[src/rtl/mem_arb_pkg.sv]
// Shared types for the unified-memory arbiter: FSM state codes and grant owner.
package mem_arb_pkg;
  typedef logic [1:0] arb_state_t;
  localparam arb_state_t IDLE   = 2'd0;
  localparam arb_state_t BUSY_I = 2'd1;
  localparam arb_state_t BUSY_D = 2'd2;
  localparam arb_state_t RESP   = 2'd3;

  typedef enum logic [1:0] {
    GNT_NONE = 2'd0,
    GNT_I    = 2'd1,
    GNT_D    = 2'd2
  } gnt_t;
endpackage

[src/rtl/mem_arbiter_if.sv]
// Fetch port, load/store port and unified memory port of the arbiter in one bundle.
interface mem_arbiter_if #(
  parameter int ADDR_W = 32,
  parameter int DATA_W = 32
);
  localparam int BE_W = DATA_W / 8;

  logic              if_req;
  logic [ADDR_W-1:0] if_addr;
  logic [DATA_W-1:0] if_rdata;
  logic              if_valid;
  logic              d_req;
  logic              d_we;
  logic [ADDR_W-1:0] d_addr;
  logic [DATA_W-1:0] d_wdata;
  logic [BE_W-1:0]   d_be;
  logic [DATA_W-1:0] d_rdata;
  logic              d_valid;
  logic              err;
  logic              mem_req;
  logic              mem_we;
  logic [ADDR_W-1:0] mem_addr;
  logic [DATA_W-1:0] mem_wdata;
  logic [BE_W-1:0]   mem_be;
  logic              mem_ready;
  logic [DATA_W-1:0] mem_rdata;

  // Arbiter side
  modport slave (
    input  if_req, if_addr, d_req, d_we, d_addr, d_wdata, d_be, mem_ready, mem_rdata,
    output if_rdata, if_valid, d_rdata, d_valid, err,
           mem_req, mem_we, mem_addr, mem_wdata, mem_be
  );

  // Core + memory side
  modport master (
    output if_req, if_addr, d_req, d_we, d_addr, d_wdata, d_be, mem_ready, mem_rdata,
    input  if_rdata, if_valid, d_rdata, d_valid, err,
           mem_req, mem_we, mem_addr, mem_wdata, mem_be
  );
endinterface

[src/rtl/mem_arb_watchdog.sv]
// Saturating cycle counter with load and clear; flags the last allowed cycle of a transaction.
module mem_arb_watchdog #(
  parameter int TIMEOUT = 255,
  parameter int CW      = $clog2(TIMEOUT + 1)
) (
  input  logic          clk,
  input  logic          rst,
  input  logic          clr,
  input  logic          ld,
  input  logic [CW-1:0] ld_val,
  input  logic          en,
  output logic          expired
);
  logic [CW-1:0] cnt;

  // cnt holds completed busy cycles, so the TIMEOUT-th busy cycle sees cnt == TIMEOUT-1
  assign expired = (cnt >= CW'(TIMEOUT - 1));

  always_ff @(posedge clk) begin
    if (!rst || clr)         cnt <= '0;
    else if (ld)             cnt <= ld_val;
    else if (en && !expired) cnt <= cnt + 1'b1;
  end
endmodule

[src/rtl/mem_arbiter.sv]
// Shares one single-port memory between fetch and load/store; data first, fetch
// forced through after MAX_D_STREAK data grants, watchdog aborts stuck accesses.
module mem_arbiter
  import mem_arb_pkg::*;
#(
  parameter int ADDR_W       = 32,
  parameter int DATA_W       = 32,
  parameter int MAX_D_STREAK = 4,
  parameter int TIMEOUT      = 255
) (
  input logic         clk,
  input logic         rst,
  mem_arbiter_if.slave bus
);
  localparam int BE_W = DATA_W / 8;
  localparam int SW   = $clog2(MAX_D_STREAK + 1);

  arb_state_t        state;
  gnt_t              gnt;
  logic [SW-1:0]     streak;
  logic              err_q, busy, grant_d, grant_i, expired;
  logic [ADDR_W-1:0] addr_q;
  logic              we_q;
  logic [DATA_W-1:0] wdata_q, if_rdata_q, d_rdata_q;
  logic [BE_W-1:0]   be_q;

  assign busy    = (state == BUSY_I) || (state == BUSY_D);
  assign grant_d = (state == IDLE) && bus.d_req &&
                   (!bus.if_req || (streak < SW'(MAX_D_STREAK)));
  assign grant_i = (state == IDLE) && !grant_d && bus.if_req;

  mem_arb_watchdog #(.TIMEOUT(TIMEOUT)) u_wdog (
    .clk    (clk),
    .rst    (rst),
    .clr    (state == RESP),
    .ld     (grant_d || grant_i),
    .ld_val ('0),
    .en     (busy),
    .expired(expired)
  );

  always_ff @(posedge clk) begin
    if (!rst) begin
      state      <= IDLE;
      gnt        <= GNT_NONE;
      streak     <= '0;
      err_q      <= 1'b0;
      addr_q     <= '0;
      we_q       <= 1'b0;
      wdata_q    <= '0;
      be_q       <= '0;
      if_rdata_q <= '0;
      d_rdata_q  <= '0;
    end else begin
      case (state)
        IDLE: begin
          if (grant_d) begin
            state   <= BUSY_D;
            gnt     <= GNT_D;
            addr_q  <= bus.d_addr;
            we_q    <= bus.d_we;
            wdata_q <= bus.d_wdata;
            be_q    <= bus.d_we ? bus.d_be : '1;
            if (streak < SW'(MAX_D_STREAK)) streak <= streak + 1'b1;
          end else if (grant_i) begin
            state   <= BUSY_I;
            gnt     <= GNT_I;
            addr_q  <= bus.if_addr;
            we_q    <= 1'b0;
            wdata_q <= '0;
            be_q    <= '1;
            streak  <= '0;
          end
        end
        BUSY_I, BUSY_D: begin
          // a ready on the last allowed cycle still counts as a normal completion
          if (bus.mem_ready || expired) begin
            state <= RESP;
            err_q <= !bus.mem_ready;
            if (gnt == GNT_I) begin
              if_rdata_q <= bus.mem_ready ? bus.mem_rdata : '0;
            end else begin
              d_rdata_q  <= bus.mem_ready ? bus.mem_rdata : '0;
            end
          end
        end
        RESP: begin
          state <= IDLE;
          err_q <= 1'b0;
        end
        default: state <= IDLE;
      endcase
    end
  end

  assign bus.mem_req   = busy;
  assign bus.mem_we    = we_q;
  assign bus.mem_addr  = addr_q;
  assign bus.mem_wdata = wdata_q;
  assign bus.mem_be    = be_q;
  assign bus.if_valid  = (state == RESP) && (gnt == GNT_I);
  assign bus.d_valid   = (state == RESP) && (gnt == GNT_D);
  assign bus.err       = (state == RESP) && err_q;
  assign bus.if_rdata  = if_rdata_q;
  assign bus.d_rdata   = d_rdata_q;
endmodule

[src/flat_wrapper.sv]
// flat-port wrapper written by rule: the top's interface ports become plain ports
module mem_arbiter_flat import mem_arb_pkg::*;
#(
  parameter int ADDR_W       = 32,
  parameter int DATA_W       = 32,
  parameter int MAX_D_STREAK = 4,
  parameter int TIMEOUT      = 255
)
  (clk, rst, bus_if_req, bus_if_addr, bus_d_req, bus_d_we, bus_d_addr, bus_d_wdata, bus_d_be, bus_mem_ready, bus_mem_rdata, bus_if_rdata, bus_if_valid, bus_d_rdata, bus_d_valid, bus_err, bus_mem_req, bus_mem_we, bus_mem_addr, bus_mem_wdata, bus_mem_be);
  mem_arbiter_if #(.ADDR_W(ADDR_W), .DATA_W(DATA_W)) bus_i ();
  input logic clk;
  input logic rst;
  input wire logic [$bits(bus_i.if_req)-1:0] bus_if_req;
  input wire logic [$bits(bus_i.if_addr)-1:0] bus_if_addr;
  input wire logic [$bits(bus_i.d_req)-1:0] bus_d_req;
  input wire logic [$bits(bus_i.d_we)-1:0] bus_d_we;
  input wire logic [$bits(bus_i.d_addr)-1:0] bus_d_addr;
  input wire logic [$bits(bus_i.d_wdata)-1:0] bus_d_wdata;
  input wire logic [$bits(bus_i.d_be)-1:0] bus_d_be;
  input wire logic [$bits(bus_i.mem_ready)-1:0] bus_mem_ready;
  input wire logic [$bits(bus_i.mem_rdata)-1:0] bus_mem_rdata;
  output wire logic [$bits(bus_i.if_rdata)-1:0] bus_if_rdata;
  output wire logic [$bits(bus_i.if_valid)-1:0] bus_if_valid;
  output wire logic [$bits(bus_i.d_rdata)-1:0] bus_d_rdata;
  output wire logic [$bits(bus_i.d_valid)-1:0] bus_d_valid;
  output wire logic [$bits(bus_i.err)-1:0] bus_err;
  output wire logic [$bits(bus_i.mem_req)-1:0] bus_mem_req;
  output wire logic [$bits(bus_i.mem_we)-1:0] bus_mem_we;
  output wire logic [$bits(bus_i.mem_addr)-1:0] bus_mem_addr;
  output wire logic [$bits(bus_i.mem_wdata)-1:0] bus_mem_wdata;
  output wire logic [$bits(bus_i.mem_be)-1:0] bus_mem_be;
  assign bus_i.if_req = bus_if_req;
  assign bus_i.if_addr = bus_if_addr;
  assign bus_i.d_req = bus_d_req;
  assign bus_i.d_we = bus_d_we;
  assign bus_i.d_addr = bus_d_addr;
  assign bus_i.d_wdata = bus_d_wdata;
  assign bus_i.d_be = bus_d_be;
  assign bus_i.mem_ready = bus_mem_ready;
  assign bus_i.mem_rdata = bus_mem_rdata;
  assign bus_if_rdata = bus_i.if_rdata;
  assign bus_if_valid = bus_i.if_valid;
  assign bus_d_rdata = bus_i.d_rdata;
  assign bus_d_valid = bus_i.d_valid;
  assign bus_err = bus_i.err;
  assign bus_mem_req = bus_i.mem_req;
  assign bus_mem_we = bus_i.mem_we;
  assign bus_mem_addr = bus_i.mem_addr;
  assign bus_mem_wdata = bus_i.mem_wdata;
  assign bus_mem_be = bus_i.mem_be;
  mem_arbiter #(.ADDR_W(ADDR_W), .DATA_W(DATA_W), .MAX_D_STREAK(MAX_D_STREAK), .TIMEOUT(TIMEOUT)) u_core (.clk(clk), .rst(rst), .bus(bus_i));
endmodule
[config.mk]
export PLATFORM = asap7
export DESIGN_NAME = mem_arbiter_flat
export DESIGN_NICKNAME = d
export VERILOG_FILES = /design/src/rtl/mem_arb_pkg.sv /design/src/rtl/mem_arbiter_if.sv /design/src/rtl/mem_arb_watchdog.sv /design/src/rtl/mem_arbiter.sv /design/src/flat_wrapper.sv
export SDC_FILE = /design/constraint.sdc
export NUM_CORES = 1
export LEC_CHECK = 0
export BUFFER_PORTS_ARGS = -buffer_cell BUFx2_ASAP7_75t_R
export CAP_MARGIN = 10
export CORE_MARGIN = 1
export CORE_UTILIZATION = 38
export CORNER = TC
export DETAILED_ROUTE_END_ITERATION = 8
export GPL_ROUTABILITY_DRIVEN = 0
export PLACE_DENSITY_LB_ADDON = 0.12
export SLEW_MARGIN = 20
export SYNTH_ARGS = -nofsm -noshare
export SYNTH_HDL_FRONTEND = slang
export SYNTH_SLANG_ARGS = --single-unit
[constraint.sdc]
# times in ps, capacitances in fF
create_clock -name clk -period 270 [get_ports clk]
set_input_delay 27 -clock clk [delete_from_list [all_inputs] [get_ports clk]]
set_output_delay 27 -clock clk [all_outputs]
set_load 5 [all_outputs]
==> reports/metrics.cfg, run 1 <==
[power]
p_per_area_nw_per_um2=13000
leakage_nw=146
power_mw=1.92
peakVddDrop_mv=5.13

[clock_network]
cts_tree=built
path_clk_slew_ps=19
htree_levels=4
clockBufferDepth=2
clk_latency_ps=84
cts_buffers=17
clock-root-buffer=BUFx4
cts_sinks=149

[detailed_routing]
drt-vias-per-instance=6.38
drc=0
vias=9179
maxUsedRoutingLayer=M5
dr.pass1.iters=4
drt_iter0_drc=260
wl_m2_um=1060
wl_m4_um=355
postRouteAntennaNets=0
wl_per_cell_um=1.95
totalWireLength_um=2800
m3_length_um=1280

[final_layout]
antenna_cells=0
final_cell_mix=BUFx2, DFFHQNx1, INVx1, OA21x2, AND3x1
area_growth_pct=56.8
final_common_cell=BUFx2
nets=1448
drive_gt1_frac=0.662

[worst_setup_path]
worstPathRequired_ps=348
crit_buf_inv=2
cp_top_family=compound AO/OA/AOI/OAI gates
cp.arrival_ps=348
start_kind=flop
slowest_stage=DFFHQNx1
max_stage_delay_ps=55
crit_chain=BUFx3, BUFx6f, AND2x4, OA211x2, AND2x6, AO222x2
crit_type=flop to flop
cp_max_fo=25
crit_path_end_kind=flop

[sta]
hold_ws_ps=3.03
setup_violations=1
relSlewSlack=0.702
timing.final.crit_share=1.00
rsz0062_at_grt=true
final_max_slew_viol_count=0
hold_violations=0
skew_ps=5.64
worstMarginPinSlew_ps=95.2
clock.fmax_mhz=3700
worst_slack_ps=-0.122
fin_crit_ps=270

[yosys]
synth_nets=845
syn_inst=707
synthSimpleGateAreaFrac=0.110
yosys.area_share.adder=0
synth-compound-area-share=0.291
synth.avg_cell_area_um2=0.133
syn_area_um2=94.2
ys_types=34
yosys_warnings=1
synth_xor_xnor_area_share=0.00526
yosysSeqAreaShare=0.461
synth_top_area_cell=DFFHQNx1
synth_area_leaders=DFFHQNx1, OA21x2, INVx1
ys_ff_latch=149
synth_comb_area_leader=compound AO/OA/AOI/OAI gates
synth_top_area_share=0.461

[die]
start_util=0.383
die_h_um=17.7
fp.dieW_um=17.7
rows=58
die_area_um2=315
io_pins=275
core_um2=246

[run_status]
status=finished with violations
violations=negative setup slack

[placement]
hpwl_um=1680
port_buffers=274

[grt]
grt_remaining_overflow=0
grt_pass1_vias=8361
grt_pass1_wl_um=4030
track_usage=0.0967
grt_max_degree=67

[min_path]
hp-class=input pin to flop

[job]
maxCapViolations=0

routing by layer:
metal  global-route usage  vias up
M1                      -     3627
M2                  0.214     4722
M3                  0.181      692
M4                 0.0552      138
M5                 0.0265        0
M6                      0        0
M7                      0        -
report_power, final:
part | leakage [nW] | internal (mW) | total, mW | switching (mW)
Combinational | 104 | 0.234 | 0.484 | 0.249
Sequential | 33.1 | 0.720 | 0.734 | 0.0148
Clock | 8.74 | 0.373 | 0.703 | 0.329
cell families (layout without fill, tap and decap cells):
group	count (synthesis)	count (layout)
AOI/OAI and AO/OA	236	237
buffers and inverters	206	821
DFF	149	149
and+or+nand+nor	113	113
xor gates and xnor gates	3	3
flip-flops by register name (all words and copies together), names as in the netlist, 2 cells and up:
name,cells
u_core.bus.d_rdata,32
u_core.bus.if_rdata,32
u_core.bus.mem_addr,32
u_core.bus.mem_wdata,32
u_core.u_wdog.cnt,8
u_core.bus.mem_be,4
u_core.streak,3
u_core.gnt,2
u_core.state,2
path summary, 6_finish.rpt:
check | cells past startpoint | to | startpoint | slack, ps
setup / recovery | 6 | u_core.bus.mem_addr[8]$_SDFFE_PN0P_ | u_core.state[0]$_SDFFE_PN0P_ | -0.1
hold / removal | 4 | u_core.bus.mem_addr[0]$_SDFFE_PN0P_ | bus_if_addr[0] | 3
setup reg to reg | 6 | u_core.bus.mem_addr[8]$_SDFFE_PN0P_ | u_core.state[0]$_SDFFE_PN0P_ | -0.1
hold reg to reg | 1 | u_core.err_q$_SDFFE_PN0P_ | u_core.err_q$_SDFFE_PN0P_ | 59
tightest hold or removal path, stage by stage:
cell and delay (ps):
BUFx2 15, BUFx2 17, AO222x2 25, AND2x2 18
cells in the mapped netlist, drive strengths merged:
cell    count
INV       147
OAI21       4
AND2       15
XNOR2       3
AO22        7
OR4         2
OR2         2
NOR2        8
AO211       1
OA211       4
DFFHQN    149
OA21      143
NAND2       2
AO21        8
AO32       33
AO221       1
OR3        10
AO222      28
AND3       71
NOR3        2
BUF        59
AOI211      5
AND4        1
AOI21       2
final cells by class:
| type | instances | area, um2 |
|---|---|---|
| Tap cell | 116 | 3.38 |
| Clock buffer | 19 | 4.24 |
| Timing Repair Buffer | 642 | 48.4 |
| Inverter | 147 | 6.49 |
| Fill cell | 1168 | 98.4 |
| Sequential cell | 149 | 43.4 |
| Multi-Input combinational cell | 353 | 38.5 |
| Clock inverter | 13 | 3.12 |
what timing repair did:
item	CTS	global route
endpoints found under the setup margin	3	66
setup buffers	2	1
hold buffers	223	109
gates resized for setup	3	10
cloned	0	1
pin swaps	1	2
hold endpoints to repair	137	63
through the flow:
step / setup TNS (ps) / cell area (um2) / cells / worst slack, ps / util
after detailed placement: 0 / 115 / 1071 / 8.21 / 0.468
after CTS: 0 / 139 / 1328 / 0.0611 / 0.565
after global routing: -65.5 / 148 / 1439 / -5.58 / 0.600
final: -0.122 / 148 / 1439 / -0.122 / 0.600
after floorplan: 0 / 94.2 / 707 / 14.7 / -
after global placement: 0 / 115 / 1071 / 9.97 / 0.468
Note: power is estimated with default switching activity, not from simulation.
==> inputs of run 2 (changes only) <==
Settings changed: HOLD_SLACK_MARGIN set to 6.0, SETUP_SLACK_MARGIN set to 40.0.
==> run 2 against run 1 <==
The run still ends with negative setup slack unresolved. Clock power increased by 2%. Critical path type unchanged. Flip-flop and latch count is the same. Critical path depth up 1. Highest routed layer unchanged. Non-clock buffer count up 61. Wire length up 12%. Via count up 5.7%. Design area is 5.5% higher. Combinational power grew 16%. Maximum frequency fell by 0.67%. Worst hold slack improved by 11 ps. Count of clock-buffer cells in the layout is 3 higher.
==> reports/metrics.cfg, run 2 (same netlist as run 1, synthesis figures left out) <==
[sta]
fin_crit_ps=272
timing.final.crit_share=1.01
skew_ps=4.92
worst_slack_ps=-1.94
worstMarginPinSlew_ps=177
setup_violations=1
rsz0062_at_grt=true
hold_violations=0
hold_ws_ps=13.6
relSlewSlack=0.447
clock.fmax_mhz=3680
final_max_slew_viol_count=0

[worst_setup_path]
cpMostUsedCell=BUFx6f
worstPathRequired_ps=347
crit_chain=BUFx3, BUFx6f, OA211x2, NOR2x2, BUFx6f, BUFx12f, AO222x2
start_kind=flop
slowest_stage=DFFHQNx1
r2r_start=u_core.state[0]$_SDFFE_PN0P_
crit_buf_inv=4
r2r_setup_slack_ps=-2
cp.arrival_ps=349
r2r_end=u_core.bus.mem_addr[6]$_SDFFE_PN0P_
cp_max_fo=7
reg2reg_depth=7
crit_type=flop to flop
max_stage_delay_ps=64
cp_top_family=buffers and inverters
crit_path_end_kind=flop
path_depth=7

[die]
io_pins=275
core_um2=246
die_h_um=17.7
die_area_um2=315
start_util=0.383
rows=58
fp.dieW_um=17.7

[placement]
port_buffers=274
dp.cells=1070
dpl_cell_area_um2=115
hpwl_um=1660

[final_layout]
drive_gt1_frac=0.683
n_fill_cell=1171
postLayoutCellArea_um2=156
postLayoutCoreUtil=0.633
antenna_cells=0
multiInputGateArea_um2=39.5
seq_area_um2=43.4
instances_no_fill=1505
area_growth_pct=65.4
final_cell_mix=BUFx2, DFFHQNx1, INVx1, OA21x2, AND3x1
final_common_cell=BUFx2
nets=1514

[detailed_routing]
totalWireLength_um=3140
maxUsedRoutingLayer=M5
postRouteAntennaNets=0
dr.pass1.iters=4
wl_m2_um=1140
drt-vias-per-instance=6.45
wl_m4_um=386
drt_iter0_drc=175
drc=0
vias=9701
m3_length_um=1490
wl_per_cell_um=2.09

[power]
p_clk_frac=0.355
power.share.switching=0.295
leakage_nw=159
seq_power_share=0.366
p_sw_mw=0.595
p_per_area_nw_per_um2=12900
p_comb_frac=0.280
p_int_mw=1.42
peakVddDrop_mv=5.05
power_mw=2.01

[grt]
grt_pass1_wl_um=4290
grt_remaining_overflow=0
track_usage=0.105
grt_pass1_vias=8353
grt_max_degree=79

[run_status]
violations=negative setup slack
status=finished with violations

[clock_network]
cts_sinks=149
clk_latency_ps=84
clockBufferDepth=2
clock-root-buffer=BUFx4
htree_levels=4
path_clk_slew_ps=19
cts_buffers=17
cts_tree=built

[min_path]
hold_depth=5
hp-start=bus_mem_rdata[27]
whs_endpoint=u_core.bus.if_rdata[27]$_SDFFE_PN0P_
hp-class=input pin to flop

[job]
maxCapViolations=0

-- run 2: worst register-to-register path, stage delays in order, from the launching register on --
cell	delay (ps)
DFFHQNx1	64
BUFx3	28
BUFx6f	17
OA211x2	40
NOR2x2	27
BUFx6f	27
BUFx12f	19
AO222x2	45
-- run 2: final cells by class --
cell class | instances | area share
Clock inverter | 10 | 0.0127
Inverter | 147 | 0.0420
Tap cell | 116 | 0.0217
Timing Repair Buffer | 703 | 0.360
Multi-Input combinational cell | 358 | 0.253
Clock buffer | 22 | 0.0315
Sequential cell | 149 | 0.279
-- run 2: how the worst max path moves through the flow --
stage               slack [ps]                              endpoint                              start
floorplan                   15          u_core.state[1]$_SDFFE_PN0P_  u_core.u_wdog.cnt[4]$_SDFFE_PP0P_
global placement            12  u_core.bus.if_rdata[23]$_SDFFE_PN0P_       u_core.state[1]$_SDFFE_PN0P_
detailed placement           9  u_core.bus.if_rdata[23]$_SDFFE_PN0P_       u_core.state[1]$_SDFFE_PN0P_
CTS                         -1                               bus_err       u_core.state[1]$_SDFFE_PN0P_
global route               -11                               bus_err       u_core.state[0]$_SDFFE_PN0P_
finish                      -2   u_core.bus.mem_addr[6]$_SDFFE_PN0P_       u_core.state[0]$_SDFFE_PN0P_
-- run 2: stage by stage --
| stage | setup TNS [ps] | setup slack (ps) |
|---|---|---|
| after floorplan | 0 | 15.2 |
| after global placement | 0 | 12.3 |
| after detailed placement | 0 | 9.29 |
| after CTS | -1.29 | -1.29 |
| after global routing | -149 | -10.7 |
| final | -1.94 | -1.94 |
-- run 2: layer usage --
layer / track usage / vias up
M1: - / 3765
M2: 0.231 / 5016
M3: 0.195 / 775
M4: 0.0563 / 145
M5: 0.0368 / 0
M6: 0 / 0
M7: 0 / -
-- run 2: power by group through the flow --
stage	combinational, mW	clock [mW]	sequential (mW)
6_report	0.563	0.714	0.737
5_1_grt	0.583	0.738	0.738
3_5_place_dp	0.387	0	0.759
4_1_cts	0.510	0.718	0.736
2_1_floorplan	0.288	0	0.757
3_3_place_gp	0.388	0	0.759
-- run 2: repair_timing --
item                       4_1_cts  5_1_grt
setup endpoints to repair      144      152
setup buffers                   16        9
pin swaps                       57       58
hold buffers                   229      125
gates resized for setup         88       11
hold endpoints to repair       139       69
gates cloned                    22        2
==> inputs of run 3 (changes only) <==
Settings changed: CELL_PAD_IN_SITES_DETAIL_PLACEMENT set to 1, CELL_PAD_IN_SITES_GLOBAL_PLACEMENT set to 2, CORE_UTILIZATION 38 to 31.
==> run 3 against run 2 <==
The run still ends with negative setup slack unresolved. Critical path depth decreased by 1. Count of clock-buffer cells in the layout up 1. Highest routed layer unchanged. Via count down 3.5%. Critical endpoint is now u_core.bus.mem_wdata[26]$_SDFFE_PN0P_. Maximum frequency is 2.1% lower.
==> reports/metrics.cfg, run 3 (same netlist as run 1, synthesis figures left out) <==
[run_status]
status=finished with violations
violations=negative setup slack

[detailed_routing]
totalWireLength_um=3390
postRouteAntennaNets=0
drt-vias-per-instance=6.28
drt_iter0_drc=170
vias=9359
dr.pass1.iters=4
drc=0
wl_per_cell_um=2.27

[die]
die_h_um=19.4
core_um2=300
rows=64
start_util=0.313
die_area_um2=378
fp.dieW_um=19.4
io_pins=275

[final_layout]
drive_gt1_frac=0.675
postLayoutCellArea_um2=151
final_cell_mix=BUFx2, DFFHQNx1, INVx1, OA21x2, AND3x1
antenna_cells=0
area_growth_pct=60.3
final_common_cell=BUFx2
postLayoutCoreUtil=0.502
nets=1487
n_fill_cell=2249

[worst_setup_path]
crit_path_end_kind=flop
cp.arrival_ps=348
crit_chain=BUFx3, BUFx6f, OA211x2, NOR2x2, BUFx12f, AO32x1
worstPathRequired_ps=340
cp_top_family=compound AO/OA/AOI/OAI gates
max_stage_delay_ps=78
cp_max_fo=37
crit_buf_inv=3
crit_type=flop to flop
slowest_stage=DFFHQNx2
start_kind=flop

[min_path]
hp-class=input pin to flop

[sta]
hold_ws_ps=11.1
rsz0062_at_grt=true
final_max_slew_viol_count=0
hold_violations=0
worstMarginPinSlew_ps=124
clock.fmax_mhz=3600
relSlewSlack=0.613
setup_violations=38
fin_crit_ps=278
worst_slack_ps=-7.73
skew_ps=4.96
timing.final.crit_share=1.03

[clock_network]
clk_latency_ps=85
cts_tree=built
cts_buffers=17
cts_sinks=149
path_clk_slew_ps=16
clock-root-buffer=BUFx4
clockBufferDepth=2
htree_levels=4

[placement]
hpwl_um=1870
dpl_cell_area_um2=116
post-place-ws_ps=8.33
port_buffers=274

[grt]
grt_pass1_wl_um=4410
grt_remaining_overflow=0
track_usage=0.0910
grt_max_degree=67
grt_pass1_vias=8544

[power]
leakage_nw=151
peakVddDrop_mv=5.24
p_per_area_nw_per_um2=12900

[job]
maxCapViolations=0

## run 3: final timing paths
check                               start                                    end  slack (ps)  depth (start not counted)
min reg2reg     u_core.err_q$_SDFFE_PN0P_              u_core.err_q$_SDFFE_PN0P_          60                          1
max          u_core.state[0]$_SDFFE_PN0P_  u_core.bus.mem_wdata[26]$_SDFFE_PN0P_          -8                          6
min                         bus_mem_ready           u_core.state[1]$_SDFFE_PN0P_          11                          5
max reg2reg  u_core.state[0]$_SDFFE_PN0P_  u_core.bus.mem_wdata[26]$_SDFFE_PN0P_          -8                          6
## run 3: cell type report
class	instances	area, um2	share of cell area
clock buffer	23	4.88	0.0324
tap	128	3.73	0.0247
timing repair buffer	679	52.1	0.345
inverter	147	6.53	0.0433
multi-input combinational	355	38.9	0.258
clock inverter	9	1.31	0.00869
sequential	149	43.5	0.288
## run 3: metal layers
metal  routed length [um]  track usage  up-vias
M7                      0            0        -
M6                      0            0        0
M5                    132       0.0295        0
M4                    382       0.0587      139
M3                   1590        0.169      612
M2                   1280        0.191     4900
M1                      -            -     3708
## run 3: timing repair
action	in CTS	in global routing
gates resized for setup	29	12
setup endpoints to repair	149	150
endpoints found under the hold margin	137	69
setup buffers	11	1
pin swaps	19	24
hold buffers	228	127
cloned	3	2
## run 3: per-stage QoR
step	setup TNS [ps]	total power, mW	std cells
floorplan	0	1.04	707
global placement	0	1.15	1086
detailed placement	0	1.15	1086
CTS	0	1.91	1360
global route	-483	2.00	1490
finish	-122	1.95	1490
## run 3: worst min-delay path: cells and delay by family
kind            cells  cell delay (ps)
buf+inv             2               27
compound gates      2               33
simple gates        1               20
## run 3: power breakdown
part / internal (mW) / switching [mW]
sequential: 0.722 / 0.0172
combinational: 0.257 / 0.263
clock: 0.396 / 0.292
